### config.mk
export PLATFORM = ihp-sg13g2
export DESIGN_NAME = payment_controller
export DESIGN_NICKNAME = d
export VERILOG_FILES = /design/src/rtl/payment_controller.sv
export SDC_FILE = /design/constraint.sdc
export NUM_CORES = 1
export LEC_CHECK = 0
export BUFFER_PORTS_ARGS = -buffer_cell sg13g2_buf_4
export CAP_MARGIN = 10
export CORE_ASPECT_RATIO = 1.75
export CORE_UTILIZATION = 40
export DETAILED_ROUTE_END_ITERATION = 8
export SLEW_MARGIN = 40
export SYNTH_ARGS = -nofsm -noshare
export SYNTH_HDL_FRONTEND = slang
export SYNTH_SLANG_ARGS = --single-unit
### constraint.sdc
create_clock -name clk -period 4.05 [get_ports clk]
set_clock_uncertainty 0.05 [all_clocks]
set_input_delay 0.6075 -clock clk [delete_from_list [all_inputs] [get_ports clk]]
set_output_delay 0.6075 -clock clk [all_outputs]
set_load 0.005 [all_outputs]
### src/rtl/payment_controller.sv
// Exit-lane payment controller: requests the fee, collects coins, then either
// settles (change + gate pulse) or refunds on cancel/timeout.
module payment_controller #(
  parameter int TIMEOUT_CYCLES = 1000,
  parameter int TIMER_W        = 16
) (
  input  logic       clk,
  input  logic       reset,
  input  logic       exit_request,
  input  logic [7:0] vehicle_id_in,
  output logic       calculate_fee,
  input  logic [7:0] fee_amount,
  input  logic       fee_valid,
  input  logic       coin_valid,
  input  logic [7:0] coin_value,
  input  logic       cancel,
  output logic       busy,
  output logic [7:0] amount_due,
  output logic [8:0] amount_paid,
  output logic       change_valid,
  output logic [7:0] change_amount,
  output logic       gate_open,
  output logic [7:0] done_id,
  output logic       refund_valid,
  output logic [8:0] refund_amount,
  output logic       timeout_error
);

  typedef enum logic [2:0] {IDLE, REQUEST, WAIT_FEE, COLLECT, SETTLE, REFUND} state_t;

  localparam logic [TIMER_W-1:0] TIMER_LAST = TIMER_W'(TIMEOUT_CYCLES - 1);

  state_t             state, state_nxt;
  logic [TIMER_W-1:0] timer, timer_nxt;
  logic [7:0]         vehicle_id, vehicle_id_nxt;
  logic [7:0]         amount_due_nxt, change_amount_nxt, done_id_nxt;
  logic [8:0]         amount_paid_nxt, refund_amount_nxt;
  logic               calculate_fee_nxt, change_valid_nxt, gate_open_nxt;
  logic               refund_valid_nxt, timeout_error_nxt, busy_nxt;

  logic [8:0]         coin_total;
  logic [TIMER_W-1:0] timer_inc;
  logic               timer_expired;

  assign coin_total    = amount_paid + {1'b0, coin_value};
  assign timer_inc     = timer + TIMER_W'(1);
  assign timer_expired = (timer_inc == TIMER_LAST);

  // Every output is registered, so the next-state logic also computes the
  // next value of each output; pulses fall back to 0 unless set below.
  always_comb begin
    state_nxt         = state;
    timer_nxt         = timer;
    vehicle_id_nxt    = vehicle_id;
    amount_due_nxt    = amount_due;
    amount_paid_nxt   = amount_paid;
    change_amount_nxt = change_amount;
    done_id_nxt       = done_id;
    refund_amount_nxt = refund_amount;
    calculate_fee_nxt = 1'b0;
    change_valid_nxt  = 1'b0;
    gate_open_nxt     = 1'b0;
    refund_valid_nxt  = 1'b0;
    timeout_error_nxt = 1'b0;

    case (state)
      IDLE: begin
        if (exit_request) begin
          vehicle_id_nxt = vehicle_id_in;
          state_nxt      = REQUEST;
        end
      end
      REQUEST: begin
        calculate_fee_nxt = 1'b1;
        timer_nxt         = '0;
        state_nxt         = WAIT_FEE;
      end
      WAIT_FEE: begin
        if (fee_valid) begin
          amount_due_nxt  = fee_amount;
          amount_paid_nxt = '0;
          timer_nxt       = '0;
          state_nxt       = (fee_amount == 8'd0) ? SETTLE : COLLECT;
        end else if (timer_expired) begin
          timeout_error_nxt = 1'b1;
          timer_nxt         = '0;
          state_nxt         = IDLE;
        end else begin
          timer_nxt = timer_inc;
        end
      end
      COLLECT: begin
        // A coin arriving with cancel is always counted before the cancel is honoured.
        if (coin_valid) begin
          amount_paid_nxt = coin_total;
          timer_nxt       = '0;
          if (coin_total >= {1'b0, amount_due}) state_nxt = SETTLE;
          else if (cancel)                      state_nxt = REFUND;
        end else if (cancel) begin
          state_nxt = REFUND;
        end else if (timer_expired) begin
          timeout_error_nxt = 1'b1;
          timer_nxt         = '0;
          state_nxt         = REFUND;
        end else begin
          timer_nxt = timer_inc;
        end
      end
      SETTLE: begin
        change_amount_nxt = 8'(amount_paid - {1'b0, amount_due});
        change_valid_nxt  = 1'b1;
        gate_open_nxt     = 1'b1;
        done_id_nxt       = vehicle_id;
        state_nxt         = IDLE;
      end
      REFUND: begin
        refund_amount_nxt = amount_paid;
        refund_valid_nxt  = (amount_paid != 9'd0);
        state_nxt         = IDLE;
      end
      default: state_nxt = IDLE;
    endcase

    busy_nxt = (state_nxt != IDLE);
  end

  always_ff @(posedge clk) begin
    if (reset) begin
      state         <= IDLE;
      timer         <= '0;
      vehicle_id    <= '0;
      busy          <= 1'b0;
      amount_due    <= '0;
      amount_paid   <= '0;
      change_amount <= '0;
      done_id       <= '0;
      refund_amount <= '0;
      calculate_fee <= 1'b0;
      change_valid  <= 1'b0;
      gate_open     <= 1'b0;
      refund_valid  <= 1'b0;
      timeout_error <= 1'b0;
    end else begin
      state         <= state_nxt;
      timer         <= timer_nxt;
      vehicle_id    <= vehicle_id_nxt;
      busy          <= busy_nxt;
      amount_due    <= amount_due_nxt;
      amount_paid   <= amount_paid_nxt;
      change_amount <= change_amount_nxt;
      done_id       <= done_id_nxt;
      refund_amount <= refund_amount_nxt;
      calculate_fee <= calculate_fee_nxt;
      change_valid  <= change_valid_nxt;
      gate_open     <= gate_open_nxt;
      refund_valid  <= refund_valid_nxt;
      timeout_error <= timeout_error_nxt;
    end
  end

endmodule

Yosys cells after proc, flatten, opt, wreduce, memory -nomap -nowiden
Index checks and enable logic that the tools add are counted.

storage, ports and cells
  register bits = 74
  bits of input ports = 30
  output and inout bits = 48

operators by class
  add/sub/neg operators = 3
  $lt $le $gt $ge = 1
  equal/unequal tests = 9
  muxes and demuxes = 25
  bitwise operators = 1
  reductions and logical operators = 11

operator list
  kind                                                    count
  two-way mux 16 bit                                      4
  one-hot mux 16 bit (3 select lines)                     1
  two-way mux 3 bit                                       9
  two-way mux 9 bit                                       2
  one-hot mux 9 bit (2 select lines)                      1
  adder 16 x 1 -> 16 bit (second input constant)          1
  equality test 16 x 10 -> 1 bit (second input constant)  1
  one-hot mux 3 bit (4 select lines)                      1
  adder 9 x 8 -> 9 bit                                    1
  >= comparator 9 x 8 -> 1 bit                            1
  nonzero test 9 bit                                      1
  logical NOT 8 bit                                       1
  subtractor 8 bit                                        1
  equality test 3 x 2 -> 1 bit (second input constant)    2
  equality test 3 bit (second input constant)             2
  two-way mux 1 bit                                       6
  AND reduction 2 bit                                     3
  nonzero test 3 bit                                      2
  != test 2 bit (second input constant)                   2
  equality test 3 x 1 -> 1 bit (second input constant)    1
  logical NOT 3 bit                                       1
  != test 3 bit (second input constant)                   1
  AND reduction 3 bit                                     1
  one-hot mux 1 bit (2 select lines)                      1
  3 further kinds                                         3

Logic depth before layout (Yosys ltp)
Gate-level depths: netlist (run 1).

  depth in word-level cells = 7
  depth in mapped cells = 12
  gate-level depth less buffers = 10

Worst setup path after synthesis (run 1)
No wires, ideal clock.

  path kind = input to register
  from = input port coin_value[0]
  to = register state[1]
  library setup time = 127 ps
  arrival = 1923 ps
  slack = 1950 ps
  cell stages on the path = 11
  buffers on the path = 1
  cells stage by stage = buf_8 -> and2_1 -> a221oi_1 -> a21o_1 -> a221oi_1 -> nor3_1 -> a21o_1 -> o21ai_1 -> mux2_1 -> or3_1 -> o21ai_1

between the ends
  longest elaborated chain between the ends = 5

RTL lines
  item                                line  RTL
  from (decl)                         15    input logic [7:0] coin_value,
  adder 9 x 8 -> 9 bit                45    assign coin_total = amount_paid + {1'b0, coin_value};
  >= comparator 9 x 8 -> 1 bit        97    if (coin_total >= {1'b0, amount_due}) state_nxt = SETTLE;
  two-way mux 3 bit                   97
  two-way mux 3 bit                   94    if (coin_valid) begin
  one-hot mux 3 bit (4 select lines)  66    case (state)
  to (signal assigned)                144   state <= state_nxt;
  to (decl)                           33    state_t state, state_nxt;

Every way passes these cells.
A chain may end at the register's enable or synchronous reset.

Worst setup path after layout (run 1)
  from = register amount_paid[1]
  to = register state[1]

between the ends
  longest elaborated chain between the ends = 5

RTL lines
  item                                line  RTL
  from (decl)                         19    output logic [8:0] amount_paid,
  from (signal assigned)              149   amount_paid <= amount_paid_nxt;
  adder 9 x 8 -> 9 bit                45
  >= comparator 9 x 8 -> 1 bit        97
  two-way mux 3 bit                   97
  two-way mux 3 bit                   94
  one-hot mux 3 bit (4 select lines)  66

Every way passes these cells.

==> results by group, run 1 <==
Power
  • Psw: 0.3445 mW
  • Clk pwr share: 42.4%
  • VDD IR-drop max: 1.829 mV
  • Pwr dens: 189.7 nW/um^2
  • Register share of total power: 50.9%
  • Power Total: 2.002 mW
  • Switch share: 17.20%
  • Logic pwr share: 6.7%
  • Leak Pwr: 647.5 nW
  • Int Power: 1.657 mW

Place
  • Placed Area: 9774 um^2
  • DPL Wire Length: 14.63 mm
  • Worst slack at placement: 1.689 ns
  • Port bufs: 77
  • GP Congestion: 0.5295

GRT
  • Grt total ovfl: 0
  • Total track usage: 7.777%
  • Initial antenna violation count: 0
  • Vias in the first global route: 4198
  • First-pass GRT wire length: 27.91 mm
  • Largest net degree at the start of global routing: 17

Floorplanning
  • Initial core utilization: 41.32%
  • Area of the die: 32350 um^2
  • Row count: 49
  • DIE HEIGHT: 225.2 um
  • # Taps: 0
  • Width of the die: 143.7 um
  • IO Count: 78
  • Core box area: 20000 um^2

Min path
  • Hold Path End: done_id[7]
  • Hold path start: vehicle_id[7]
  • Hold WC Path Type: reg2reg
  • Worst hold path stage count: 2

Detailed routing
  • Antenna Nets Post-Route: 0
  • WL final: 18.08 mm
  • Via count: 4345
  • Wire per inst: 24.08 um
  • Starting DRT DRC Count: 330
  • Vias/cell: 5.786
  • Residual DRC count: 0
  • Metal4 WL: 1.108 mm
  • Detailed Routing Iterations Pass 1: 5
  • Routed Metal3 length: 6.725 mm
  • Metal2 Routed Length: 10.25 mm
  • DR top layer: Metal4

Setup path
  • R2r endpoint: state[1]
  • Slowest cell on crit path: a221oi_1
  • Worst Setup Start Kind: flip-flop
  • Max stage delay on crit path: 0.31 ns
  • R2R depth: 11
  • CP Class: reg2reg
  • Reg2Reg Setup Slack: 1.87 ns
  • Worst-path fanout max: 8
  • Worst path bufs/invs: 1
  • Kind of end point of the critical path: flip-flop
  • CP top delay family: compound AO/OA/AOI/OAI gates
  • Crit path DAT: 2.29 ns
  • RR Startpoint: amount_paid[1]
  • Crit path required time: 4.16 ns
  • Critical-path cell list: buf_1, nor2_1, o21ai_1, a22oi_1, a221oi_1, nor2_2, nand3_1, nand3b_1, a221oi_1, a21oi_2, o21ai_1

Clock tree
  • Worst skew pair latency: 0.30 ns
  • Cts hold-fix bufs: 0
  • Post-CTS setup buffer count: 0
  • CTS tree: built
  • CTS root buffer: buf_8
  • Clock Pin Slew Worst Setup and Hold Paths: 0.03 ns
  • CTS Sinks: 74
  • Cts bufs inserted: 17
  • CTS H-Tree Depth: 4
  • Clk buf depth: 2
  • Post-CTS Resized: 0

Logic synthesis
  • Leading area contributor after synthesis: dfrbpq_1
  • Count leader, synth: nand2_1
  • Seq/Total Area, Yosys: 43.86%
  • Post-synth top area share: 43.86%
  • Mapped Avg Cell Area: 14.03 um^2
  • YS warnings: 1
  • Mapped cell area: 8266 um^2
  • Seq cells post-synth: 74
  • Count of cell types in the netlist: 32
  • Top cells by area, synth: dfrbpq_1 44%, nand2_1 9.0%, a21oi_1 7.2%
  • Cell count after synthesis: 589
  • Top cells by count, synth: 102 x nand2_1, 74 x dfrbpq_1, 66 x a21oi_1
  • Top FF cell, synth: dfrbpq_1

Final layout
  • Multi-input combinational cell area: 4104 um^2
  • Share of cells above drive strength 1: 12.92%
  • Nets@finish: 777
  • Register area: 3625 um^2
  • Final core utilization: 52.77%
  • Diode count: 0
  • Fillers: 1172
  • P&R area growth vs syn: 27.70%
  • Post-route cell area: 10560 um^2

STA
  • Final Hold Fails: 0
  • Setup TNS: 0 ns
  • Slew headroom: 82.87%
  • RSZ-0062 raised after global routing: no
  • Worst slew pin tran: 0.4296 ns
  • Fmax: 0.4592 GHz
  • Worst Slack Setup Final: 1.872 ns
  • Max-fanout violation count: 1
  • Min Tclk post-route: 2.178 ns
  • Final setup fails: 0
  • Final Max Tran Viols: 0
  • Fin crit share: 53.77%

Run status
  • Status: complete, but fails checks
  • Failing checks: fanout limit

Run
  • Max Cap Viol: 0
[cell families (layout without fill, tap and decap cells)]
group	Yosys count	count (layout)	share of synthesized area [%]
and+or+nand+nor	277	277	28.18
AOI/OAI and AO/OA	134	134	15.93
buffers and inverters	72	161	6.409
other	1	74	0.08780
DFF	74	74	43.86
muxes	2	2	0.4390
xor gates and xnor gates	29	29	5.092
[flip-flops by register name, indices dropped and copies added (netlist names)]
register       flops
amount_due         8
amount_paid        9
busy               1
calculate_fee      1
change_amount      8
done_id            8
gate_open          1
refund_amount      9
refund_valid       1
state              3
timeout_error      1
timer             16
vehicle_id         8
[power by group through the flow]
| stage | logic, mW | registers [mW] | clock network (mW) |
|---|---|---|---|
| after CTS | 0.134 | 1.02 | 0.863 |
| final | 0.135 | 1.02 | 0.849 |
| after global routing | 0.151 | 1.02 | 0.890 |
| after global placement | 0.131 | 1.03 | 0 |
| after floorplan | 0.0894 | 1.02 | 0 |
| after detailed placement | 0.133 | 1.03 | 0 |
[metal layers]
metal	GRT usage, %	vias up
Metal2	21.14	1906
Metal4	0.6671	0
Metal1	-	2289
Metal3	10.29	150
Metal5	0	-
[worst max-delay path by stage]
stage,start,to,slack (ns),depth (start not counted)
final,amount_paid[1],state[1],1.87,11
after floorplan,coin_value[0],state[1],1.95,11
after global placement,coin_value[0],state[0],1.78,11
after global routing,amount_paid[1],state[1],1.71,11
after detailed placement,coin_value[0],state[1],1.69,11
after CTS,amount_paid[1],state[1],1.89,11
[tightest hold or removal path, stage by stage, from the launching register on]
cell	delay, ns
dfrbpq_1	0.17
nand2_1	0.03
a21oi_1	0.05
[metrics by stage]
stage | instances | hold slack, ns
after CTS | 751 | 0.2497
after global routing | 751 | 0.2611
after detailed placement | 728 | 0.2421
after global placement | 728 | 0.2325
after floorplan | 662 | 0.2232
final | 751 | 0.2468
[placed cells by master (no fill, tap or decap), drive strengths merged, types with 7 or more instances in the layout]
| cell type | n |
|---|---|
| nor3 | 16 |
| nand3 | 19 |
| and2 | 15 |
| xnor2 | 22 |
| a221oi | 11 |
| or3 | 7 |
| nor2 | 58 |
| tiehi | 74 |
| a21oi | 67 |
| xor2 | 7 |
| or2 | 8 |
| nand3b | 7 |
| dfrbpq | 74 |
| buf | 126 |
| nand2 | 103 |
| inv | 35 |
| nor2b | 14 |
| nand2b | 9 |
| o21ai | 40 |
| a22oi | 12 |
| nor4 | 11 |
[area by class of cell]
type	instances	share of cell area [%]
tie	74	5.088
sequential	74	34.34
inverter	29	1.495
timing repair buffer	109	12.79
multi-input combinational	442	38.88
clock buffer	17	7.099
clock inverter	6	0.3094
Power figures use the tool's default switching activity.
==> run 2: changes to the inputs <==
clock period = 2.2 ns   (was 4.05 ns; I/O delays follow)
==> run 2 against run 1 <==
Effect of this change:
- the run still ends with fanout limit unresolved
- fmax grew 14%
- critical path depth unchanged
- sequential share of layout area down 0.11 points
- sequential cell count did not move
==> results by group, run 2 (synthesis gave the netlist of run 1 again) <==
Detailed routing
  • Metal4 WL: 832 um (was 1.108 mm)
  • Metal2 Routed Length: 10.69 mm (was 10.25 mm)
  • WL final: 18.41 mm (was 18.08 mm)
  • Detailed Routing Iterations Pass 1: 4 (was 5)
  • Residual DRC count: 0 (unchanged)
  • Wire per inst: 24.42 um (was 24.08 um)
  • Antenna Nets Post-Route: 0 (unchanged)
  • DR top layer: Metal4 (unchanged)
  • Via count: 4374 (was 4345)
  • Vias/cell: 5.801 (was 5.786)
  • Starting DRT DRC Count: 316 (was 330)
  • Routed Metal3 length: 6.892 mm (was 6.725 mm)

Final layout
  • Most frequent cells in the layout: 102 x nand2_1, 78 x buf_4, 74 x dfrbpq_1, 74 x tiehi, 66 x a21oi_1 (was 102 x nand2_1, 77 x buf_4, 74 x dfrbpq_1, 74 x tiehi, 66 x a21oi_1)
  • Fillers: 1185 (was 1172)
  • Share of cells above drive strength 1: 13.26% (was 12.92%)
  • Max FFs per register: 16 (unchanged)
  • Commonest non-fill, non-tap cell in the layout: nand2_1 (unchanged)
  • P&R area growth vs syn: 28.09% (was 27.70%)
  • Nets@finish: 780 (was 777)
  • Diode count: 0 (unchanged)
  • Most flops, register: timer (unchanged)
  • Top Registers: timer (16), amount_paid (9), refund_amount (9) (unchanged)
  • Final core utilization: 52.93% (was 52.77%)

Clock tree
  • Post-CTS setup buffer count: 0 (unchanged)
  • Cts bufs inserted: 17 (unchanged)
  • Worst skew pair latency: 0.30 ns (about the same)
  • Clock Pin Slew Worst Setup and Hold Paths: 0.03 ns (about the same)
  • CTS H-Tree Depth: 4 (unchanged)
  • Cts hold-fix bufs: 0 (unchanged)
  • CTS tree: built (unchanged)
  • Clk buf depth: 2 (unchanged)
  • CTS Sinks: 74 (unchanged)
  • CTS root buffer: buf_8 (unchanged)
  • Post-CTS Resized: 0 (unchanged)

Floorplanning
  • Width of the die: 143.7 um (unchanged)
  • # Taps: 0 (unchanged)
  • Initial core utilization: 41.32% (unchanged)
  • Row count: 49 (unchanged)
  • Area of the die: 32350 um^2 (unchanged)
  • Core box area: 20000 um^2 (unchanged)
  • DIE HEIGHT: 225.2 um (unchanged)
  • IO Count: 78 (unchanged)

Setup path
  • Reg2Reg Setup Slack: 0.29 ns (was 1.87 ns)
  • Crit path DAT: 2.04 ns (was 2.29 ns)
  • Crit path from: amount_paid[1] (unchanged)
  • Crit path depth: 11 (unchanged)
  • Max stage delay on crit path: 0.27 ns (was 0.31 ns)
  • RR Startpoint: amount_paid[1] (unchanged)
  • Critical-path cell list: buf_2, nand2b_1, a21o_1, a21oi_1, o21ai_1, a21oi_1, o21ai_1, a21oi_1, or3_1, nand3_1, a21oi_1 (was buf_1, nor2_1, o21ai_1, a22oi_1, a221oi_1, nor2_2, nand3_1, nand3b_1, a221oi_1, a21oi_2, o21ai_1)
  • R2r endpoint: change_amount[6] (was state[1])
  • R2R depth: 11 (unchanged)
  • Crit path required time: 2.32 ns (was 4.16 ns)
  • CP most frequent cell: a21oi_1
  • CP top delay family: compound AO/OA/AOI/OAI gates (unchanged)
  • CP Class: reg2reg (unchanged)
  • Worst Setup Start Kind: flip-flop (unchanged)
  • Worst path bufs/invs: 1 (unchanged)
  • Worst-path fanout max: 8 (unchanged)
  • Kind of end point of the critical path: flip-flop (unchanged)
  • Slowest cell on crit path: dfrbpq_1 (was a221oi_1)
  • Critical Path Sink: change_amount[6] (was state[1])

STA
  • Final setup fails: 0 (unchanged)
  • Final Hold Fails: 0 (unchanged)
  • Final Max Tran Viols: 0 (unchanged)
  • Worst hold margin: 0.1537 ns (was 0.2468 ns)
  • Min Tclk post-route: 1.912 ns (was 2.178 ns)
  • RSZ-0062 raised after global routing: no (unchanged)
  • Slew headroom: 79.08% (was 82.87%)
  • Fin crit share: 86.92% (was 53.77%)
  • Setup TNS: 0 ns (unchanged)
  • Worst slew pin tran: 0.5245 ns (was 0.4296 ns)
  • Fmax: 0.5229 GHz (was 0.4592 GHz)
  • Max-fanout violation count: 1 (unchanged)

Run
  • Max Cap Viol: 0 (unchanged)

Run status
  • Status: complete, but fails checks (unchanged)
  • Failing checks: fanout limit (unchanged)

Place
  • DPL Wire Length: 14.95 mm (was 14.63 mm)
  • GP Congestion: 0.5207 (was 0.5295)
  • Port bufs: 77 (unchanged)

Power
  • VDD IR-drop max: 8.012 mV (was 1.829 mV)
  • Pwr dens: 348.3 nW/um^2 (was 189.7 nW/um^2)
  • Leak Pwr: 642.8 nW (was 647.5 nW)

Min path
  • Hold WC Path Type: in2reg (was reg2reg)

GRT
  • Grt total ovfl: 0 (unchanged)
  • Initial antenna violation count: 0 (unchanged)
  • Total track usage: 8.029% (was 7.777%)
  • Vias in the first global route: 4278 (was 4198)
  • First-pass GRT wire length: 28.89 mm (was 27.91 mm)
  • Largest net degree at the start of global routing: 17 (unchanged)
-- run 2: metal layers --
| metal | vias up | GRT usage [%] |
|---|---|---|
| Metal2 | 1923 | 22.30 |
| Metal5 | - | 0 |
| Metal3 | 159 | 10.79 |
| Metal1 | 2292 | - |
| Metal4 | 0 | 0.02723 |
-- run 2: layout make-up --
type | count | area [um^2] | area share, %
Inverter | 29 | 157.9 | 1.491
Clock buffer | 17 | 749.3 | 7.077
Multi-Input combinational cell | 442 | 4104 | 38.76
Clock inverter | 6 | 32.66 | 0.3084
Sequential cell | 74 | 3625 | 34.24
Tie cell | 74 | 537.1 | 5.072
Timing Repair Buffer | 112 | 1383 | 13.06
-- run 2: worst min path at each step --
| stage | cells after the start | to | from | slack (ns) |
|---|---|---|---|---|
| floorplan | 2 | done_id[0] | vehicle_id[0] | 0.22 |
| global placement | 2 | done_id[0] | vehicle_id[0] | 0.23 |
| detailed placement | 2 | done_id[4] | vehicle_id[4] | 0.24 |
| CTS | 3 | vehicle_id[4] | vehicle_id_in[4] | 0.12 |
| global route | 3 | vehicle_id[4] | vehicle_id_in[4] | 0.12 |
| finish | 3 | vehicle_id[4] | vehicle_id_in[4] | 0.15 |
-- run 2: report_power, final --
group          internal [mW]  switching [mW]  total, mW
registers               1.86          0.0164       1.87
clock network           1.09           0.468       1.56
logic                 0.0977           0.152      0.250
-- run 2: worst reg2reg max path: cells and delay by family (launching register included) --
family,cells,stage delay (ns)
simple gates,3,0.33
buf+inv,1,0.18
flops,1,0.27
compound gates,7,0.96
-- run 2: stage by stage --
step / setup WS (ns) / area [um^2] / instances / power (mW)
floorplan: 0.3772 / 8796 / 662 / 2.047
global placement: 0.2527 / 9807 / 731 / 2.133
detailed placement: 0.1726 / 9807 / 731 / 2.139
CTS: 0.2884 / 10590 / 754 / 3.722
global route: 0.1328 / 10590 / 754 / 3.804
finish: 0.2878 / 10590 / 754 / 3.688
==> run 3: changes to the inputs <==
BUFFER_PORTS_ARGS = -buffer_cell sg13g2_buf_2   (was -buffer_cell sg13g2_buf_4)
CORE_ASPECT_RATIO = 1.4   (was 1.75)
==> run 3 against run 2 <==
Effect of this change:
- via count decreased by 2.3%
- critical endpoint is now state[1]
- clock-buffer cell count unchanged
- sequential cell count unchanged
- cell count decreased by 0.13%
- the flow still finishes with violations (fanout limit)
- sequential power about the same
==> results by group, run 3 (synthesis gave the netlist of run 1 again) <==
Detailed routing
  • Via count: 4273 (was 4374)
  • Vias/cell: 5.675 (was 5.801)
  • Starting DRT DRC Count: 223 (was 316)
  • Antenna Nets Post-Route: 0 (unchanged)
  • WL final: 17.48 mm (was 18.41 mm)
  • Detailed Routing Iterations Pass 1: 4 (unchanged)
  • Residual DRC count: 0 (unchanged)
  • Wire per inst: 23.21 um (was 24.42 um)

Power
  • Psw: 0.6297 mW (was 0.6363 mW)
  • Power Total: 3.664 mW (was 3.688 mW)
  • Register share of total power: 51.2% (was 50.8%)
  • VDD IR-drop max: 10.53 mV (was 8.012 mV)
  • Logic pwr share: 6.3% (was 6.8%)
  • Pwr dens: 360.7 nW/um^2 (was 348.3 nW/um^2)
  • Int Power: 3.034 mW (was 3.051 mW)
  • Switch share: 17.19% (was 17.25%)
  • Leak Pwr: 656.6 nW (was 642.8 nW)
  • Clk pwr share: 42.5% (was 42.4%)

GRT
  • Total track usage: 7.492% (was 8.029%)
  • First-pass GRT wire length: 27.48 mm (was 28.89 mm)
  • Largest net degree at the start of global routing: 17 (unchanged)
  • Grt total ovfl: 0 (unchanged)
  • Vias in the first global route: 4283 (was 4278)
  • Initial antenna violation count: 0 (unchanged)

Setup path
  • CP Class: reg2reg (unchanged)
  • Worst Setup Start Kind: flip-flop (unchanged)
  • Worst path bufs/invs: 2 (was 1)
  • Kind of end point of the critical path: flip-flop (unchanged)
  • Max stage delay on crit path: 0.26 ns (was 0.27 ns)
  • Crit path required time: 2.31 ns (was 2.32 ns)
  • CP most frequent cell: o21ai_1 (was a21oi_1)
  • Worst-path fanout max: 7 (was 8)
  • Slowest cell on crit path: dfrbpq_1 (unchanged)
  • CP top delay family: compound AO/OA/AOI/OAI gates (unchanged)
  • Crit path DAT: 2.15 ns (was 2.04 ns)
  • Critical-path cell list: buf_2, nand2_2, o21ai_1, a22oi_1, a221oi_1, buf_1, o21ai_1, nand3b_1, nor2_1, a221oi_1, a21oi_2, o21ai_1 (was buf_2, nand2b_1, a21o_1, a21oi_1, o21ai_1, a21oi_1, o21ai_1, a21oi_1, or3_1, nand3_1, a21oi_1)

STA
  • RSZ-0062 raised after global routing: no (unchanged)
  • Max-fanout violation count: 1 (unchanged)
  • Worst slew pin tran: 0.4148 ns (was 0.5245 ns)
  • Slew headroom: 83.46% (was 79.08%)
  • Worst Slack Setup Final: 0.1558 ns (was 0.2878 ns)
  • Fmax: 0.4892 GHz (was 0.5229 GHz)
  • Min Tclk post-route: 2.044 ns (was 1.912 ns)
  • Final setup fails: 0 (unchanged)
  • Setup TNS: 0 ns (unchanged)
  • Fin crit share: 92.92% (was 86.92%)
  • Final Max Tran Viols: 0 (unchanged)
  • Final Hold Fails: 0 (unchanged)
  • Worst hold margin: 0.1562 ns (was 0.1537 ns)

Clock tree
  • Clock Pin Slew Worst Setup and Hold Paths: 0.03 ns (about the same)
  • CTS root buffer: buf_8 (unchanged)
  • Post-CTS Resized: 0 (unchanged)
  • Post-CTS setup buffer count: 0 (unchanged)
  • CTS Sinks: 74 (unchanged)
  • CTS tree: built (unchanged)
  • Cts bufs inserted: 17 (unchanged)
  • Cts hold-fix bufs: 0 (unchanged)
  • Worst skew pair latency: 0.29 ns (was 0.30 ns)
  • CTS H-Tree Depth: 4 (unchanged)
  • Clk buf depth: 2 (unchanged)

Place
  • DPL Wire Length: 13.87 mm (was 14.95 mm)
  • Worst slack at placement: 0.1817 ns (was 0.1726 ns)
  • Placed Area: 9375 um^2 (was 9807 um^2)
  • Dpl cells: 730 (was 731)
  • GP Congestion: 0.5299 (was 0.5207)
  • Port bufs: 77 (unchanged)

Final layout
  • Final instance count without filler cells: 753 (was 754)
  • Fillers: 1259 (was 1185)
  • Share of cells above drive strength 1: 13.28% (was 13.26%)
  • Commonest non-fill, non-tap cell in the layout: nand2_1 (unchanged)
  • Most flops, register: timer (unchanged)
  • Nets@finish: 779 (was 780)
  • Max FFs per register: 16 (unchanged)
  • Final core utilization: 50.49% (was 52.93%)
  • Multi-input combinational cell area: 4104 um^2 (unchanged)
  • Top Registers: timer (16), amount_paid (9), refund_amount (9) (unchanged)
  • P&R area growth vs syn: 22.87% (was 28.09%)
  • Register area: 3625 um^2 (unchanged)
  • Post-route cell area: 10160 um^2 (was 10590 um^2)
  • Diode count: 0 (unchanged)
  • Most frequent cells in the layout: 102 x nand2_1, 80 x buf_2, 74 x dfrbpq_1, 74 x tiehi, 66 x a21oi_1 (was 102 x nand2_1, 78 x buf_4, 74 x dfrbpq_1, 74 x tiehi, 66 x a21oi_1)

Floorplanning
  • DIE HEIGHT: 205.1 um (was 225.2 um)
  • Initial core utilization: 41.09% (was 41.32%)
  • Row count: 44 (was 49)
  • # Taps: 0 (unchanged)
  • Width of the die: 156.5 um (was 143.7 um)
  • IO Count: 78 (unchanged)
  • Area of the die: 32100 um^2 (was 32350 um^2)
  • Core box area: 20120 um^2 (was 20000 um^2)

Min path
  • Hold WC Path Type: in2reg (unchanged)

Run
  • Max Cap Viol: 0 (unchanged)

Run status
  • Status: complete, but fails checks (unchanged)
  • Failing checks: fanout limit (unchanged)
run 3: cell types whose count changed in the layout (fill, tap and decap cells not counted), sizes merged:
cell,delta
buf,-1
run 3: path summary, 6_finish.rpt:
check	start	end	slack [ns]	depth (start not counted)
setup reg to reg	amount_paid[0]	state[1]	0.16	12
hold reg to reg	change_amount[6]	change_amount[6]	0.24	2
setup / recovery	amount_paid[0]	state[1]	0.16	12
hold / removal	vehicle_id_in[3]	vehicle_id[3]	0.16	3
run 3: layout make-up:
| type | instances | share of cell area [%] |
|---|---|---|
| inverter | 29 | 1.554 |
| clock buffer | 17 | 7.378 |
| timing repair buffer | 111 | 9.361 |
| sequential | 74 | 35.69 |
| tie | 74 | 5.288 |
| multi-input combinational | 442 | 40.41 |
| clock inverter | 6 | 0.3215 |
run 3: power by group through the flow:
stage                     Combinational (mW)  Clock [mW]  Sequential [mW]
after floorplan                        0.165           0             1.88
after global placement                 0.221           0             1.89
after detailed placement               0.226           0             1.89
after CTS                              0.228        1.60             1.88
after global routing                   0.261        1.65             1.88
final                                  0.230        1.56             1.88
run 3: layer usage:
metal / wire length (um) / vias to the layer above / GRT usage [%]
Metal1: - / 2293 / -
Metal2: 9499 / 1873 / 19.11
Metal3: 7332 / 107 / 11.38
Metal4: 645 / 0 / 0.2644
Metal5: 0 / - / 0
run 3: worst reg2reg max path, stage by stage (launching register included):
cell and delay, ns:
dfrbpq_1 0.26, buf_2 0.16, nand2_2 0.08, o21ai_1 0.18
a22oi_1 0.17, a221oi_1 0.25, buf_1 0.16, o21ai_1 0.10
nand3b_1 0.08, nor2_1 0.04, a221oi_1 0.18, a21oi_2 0.10
o21ai_1 0.09
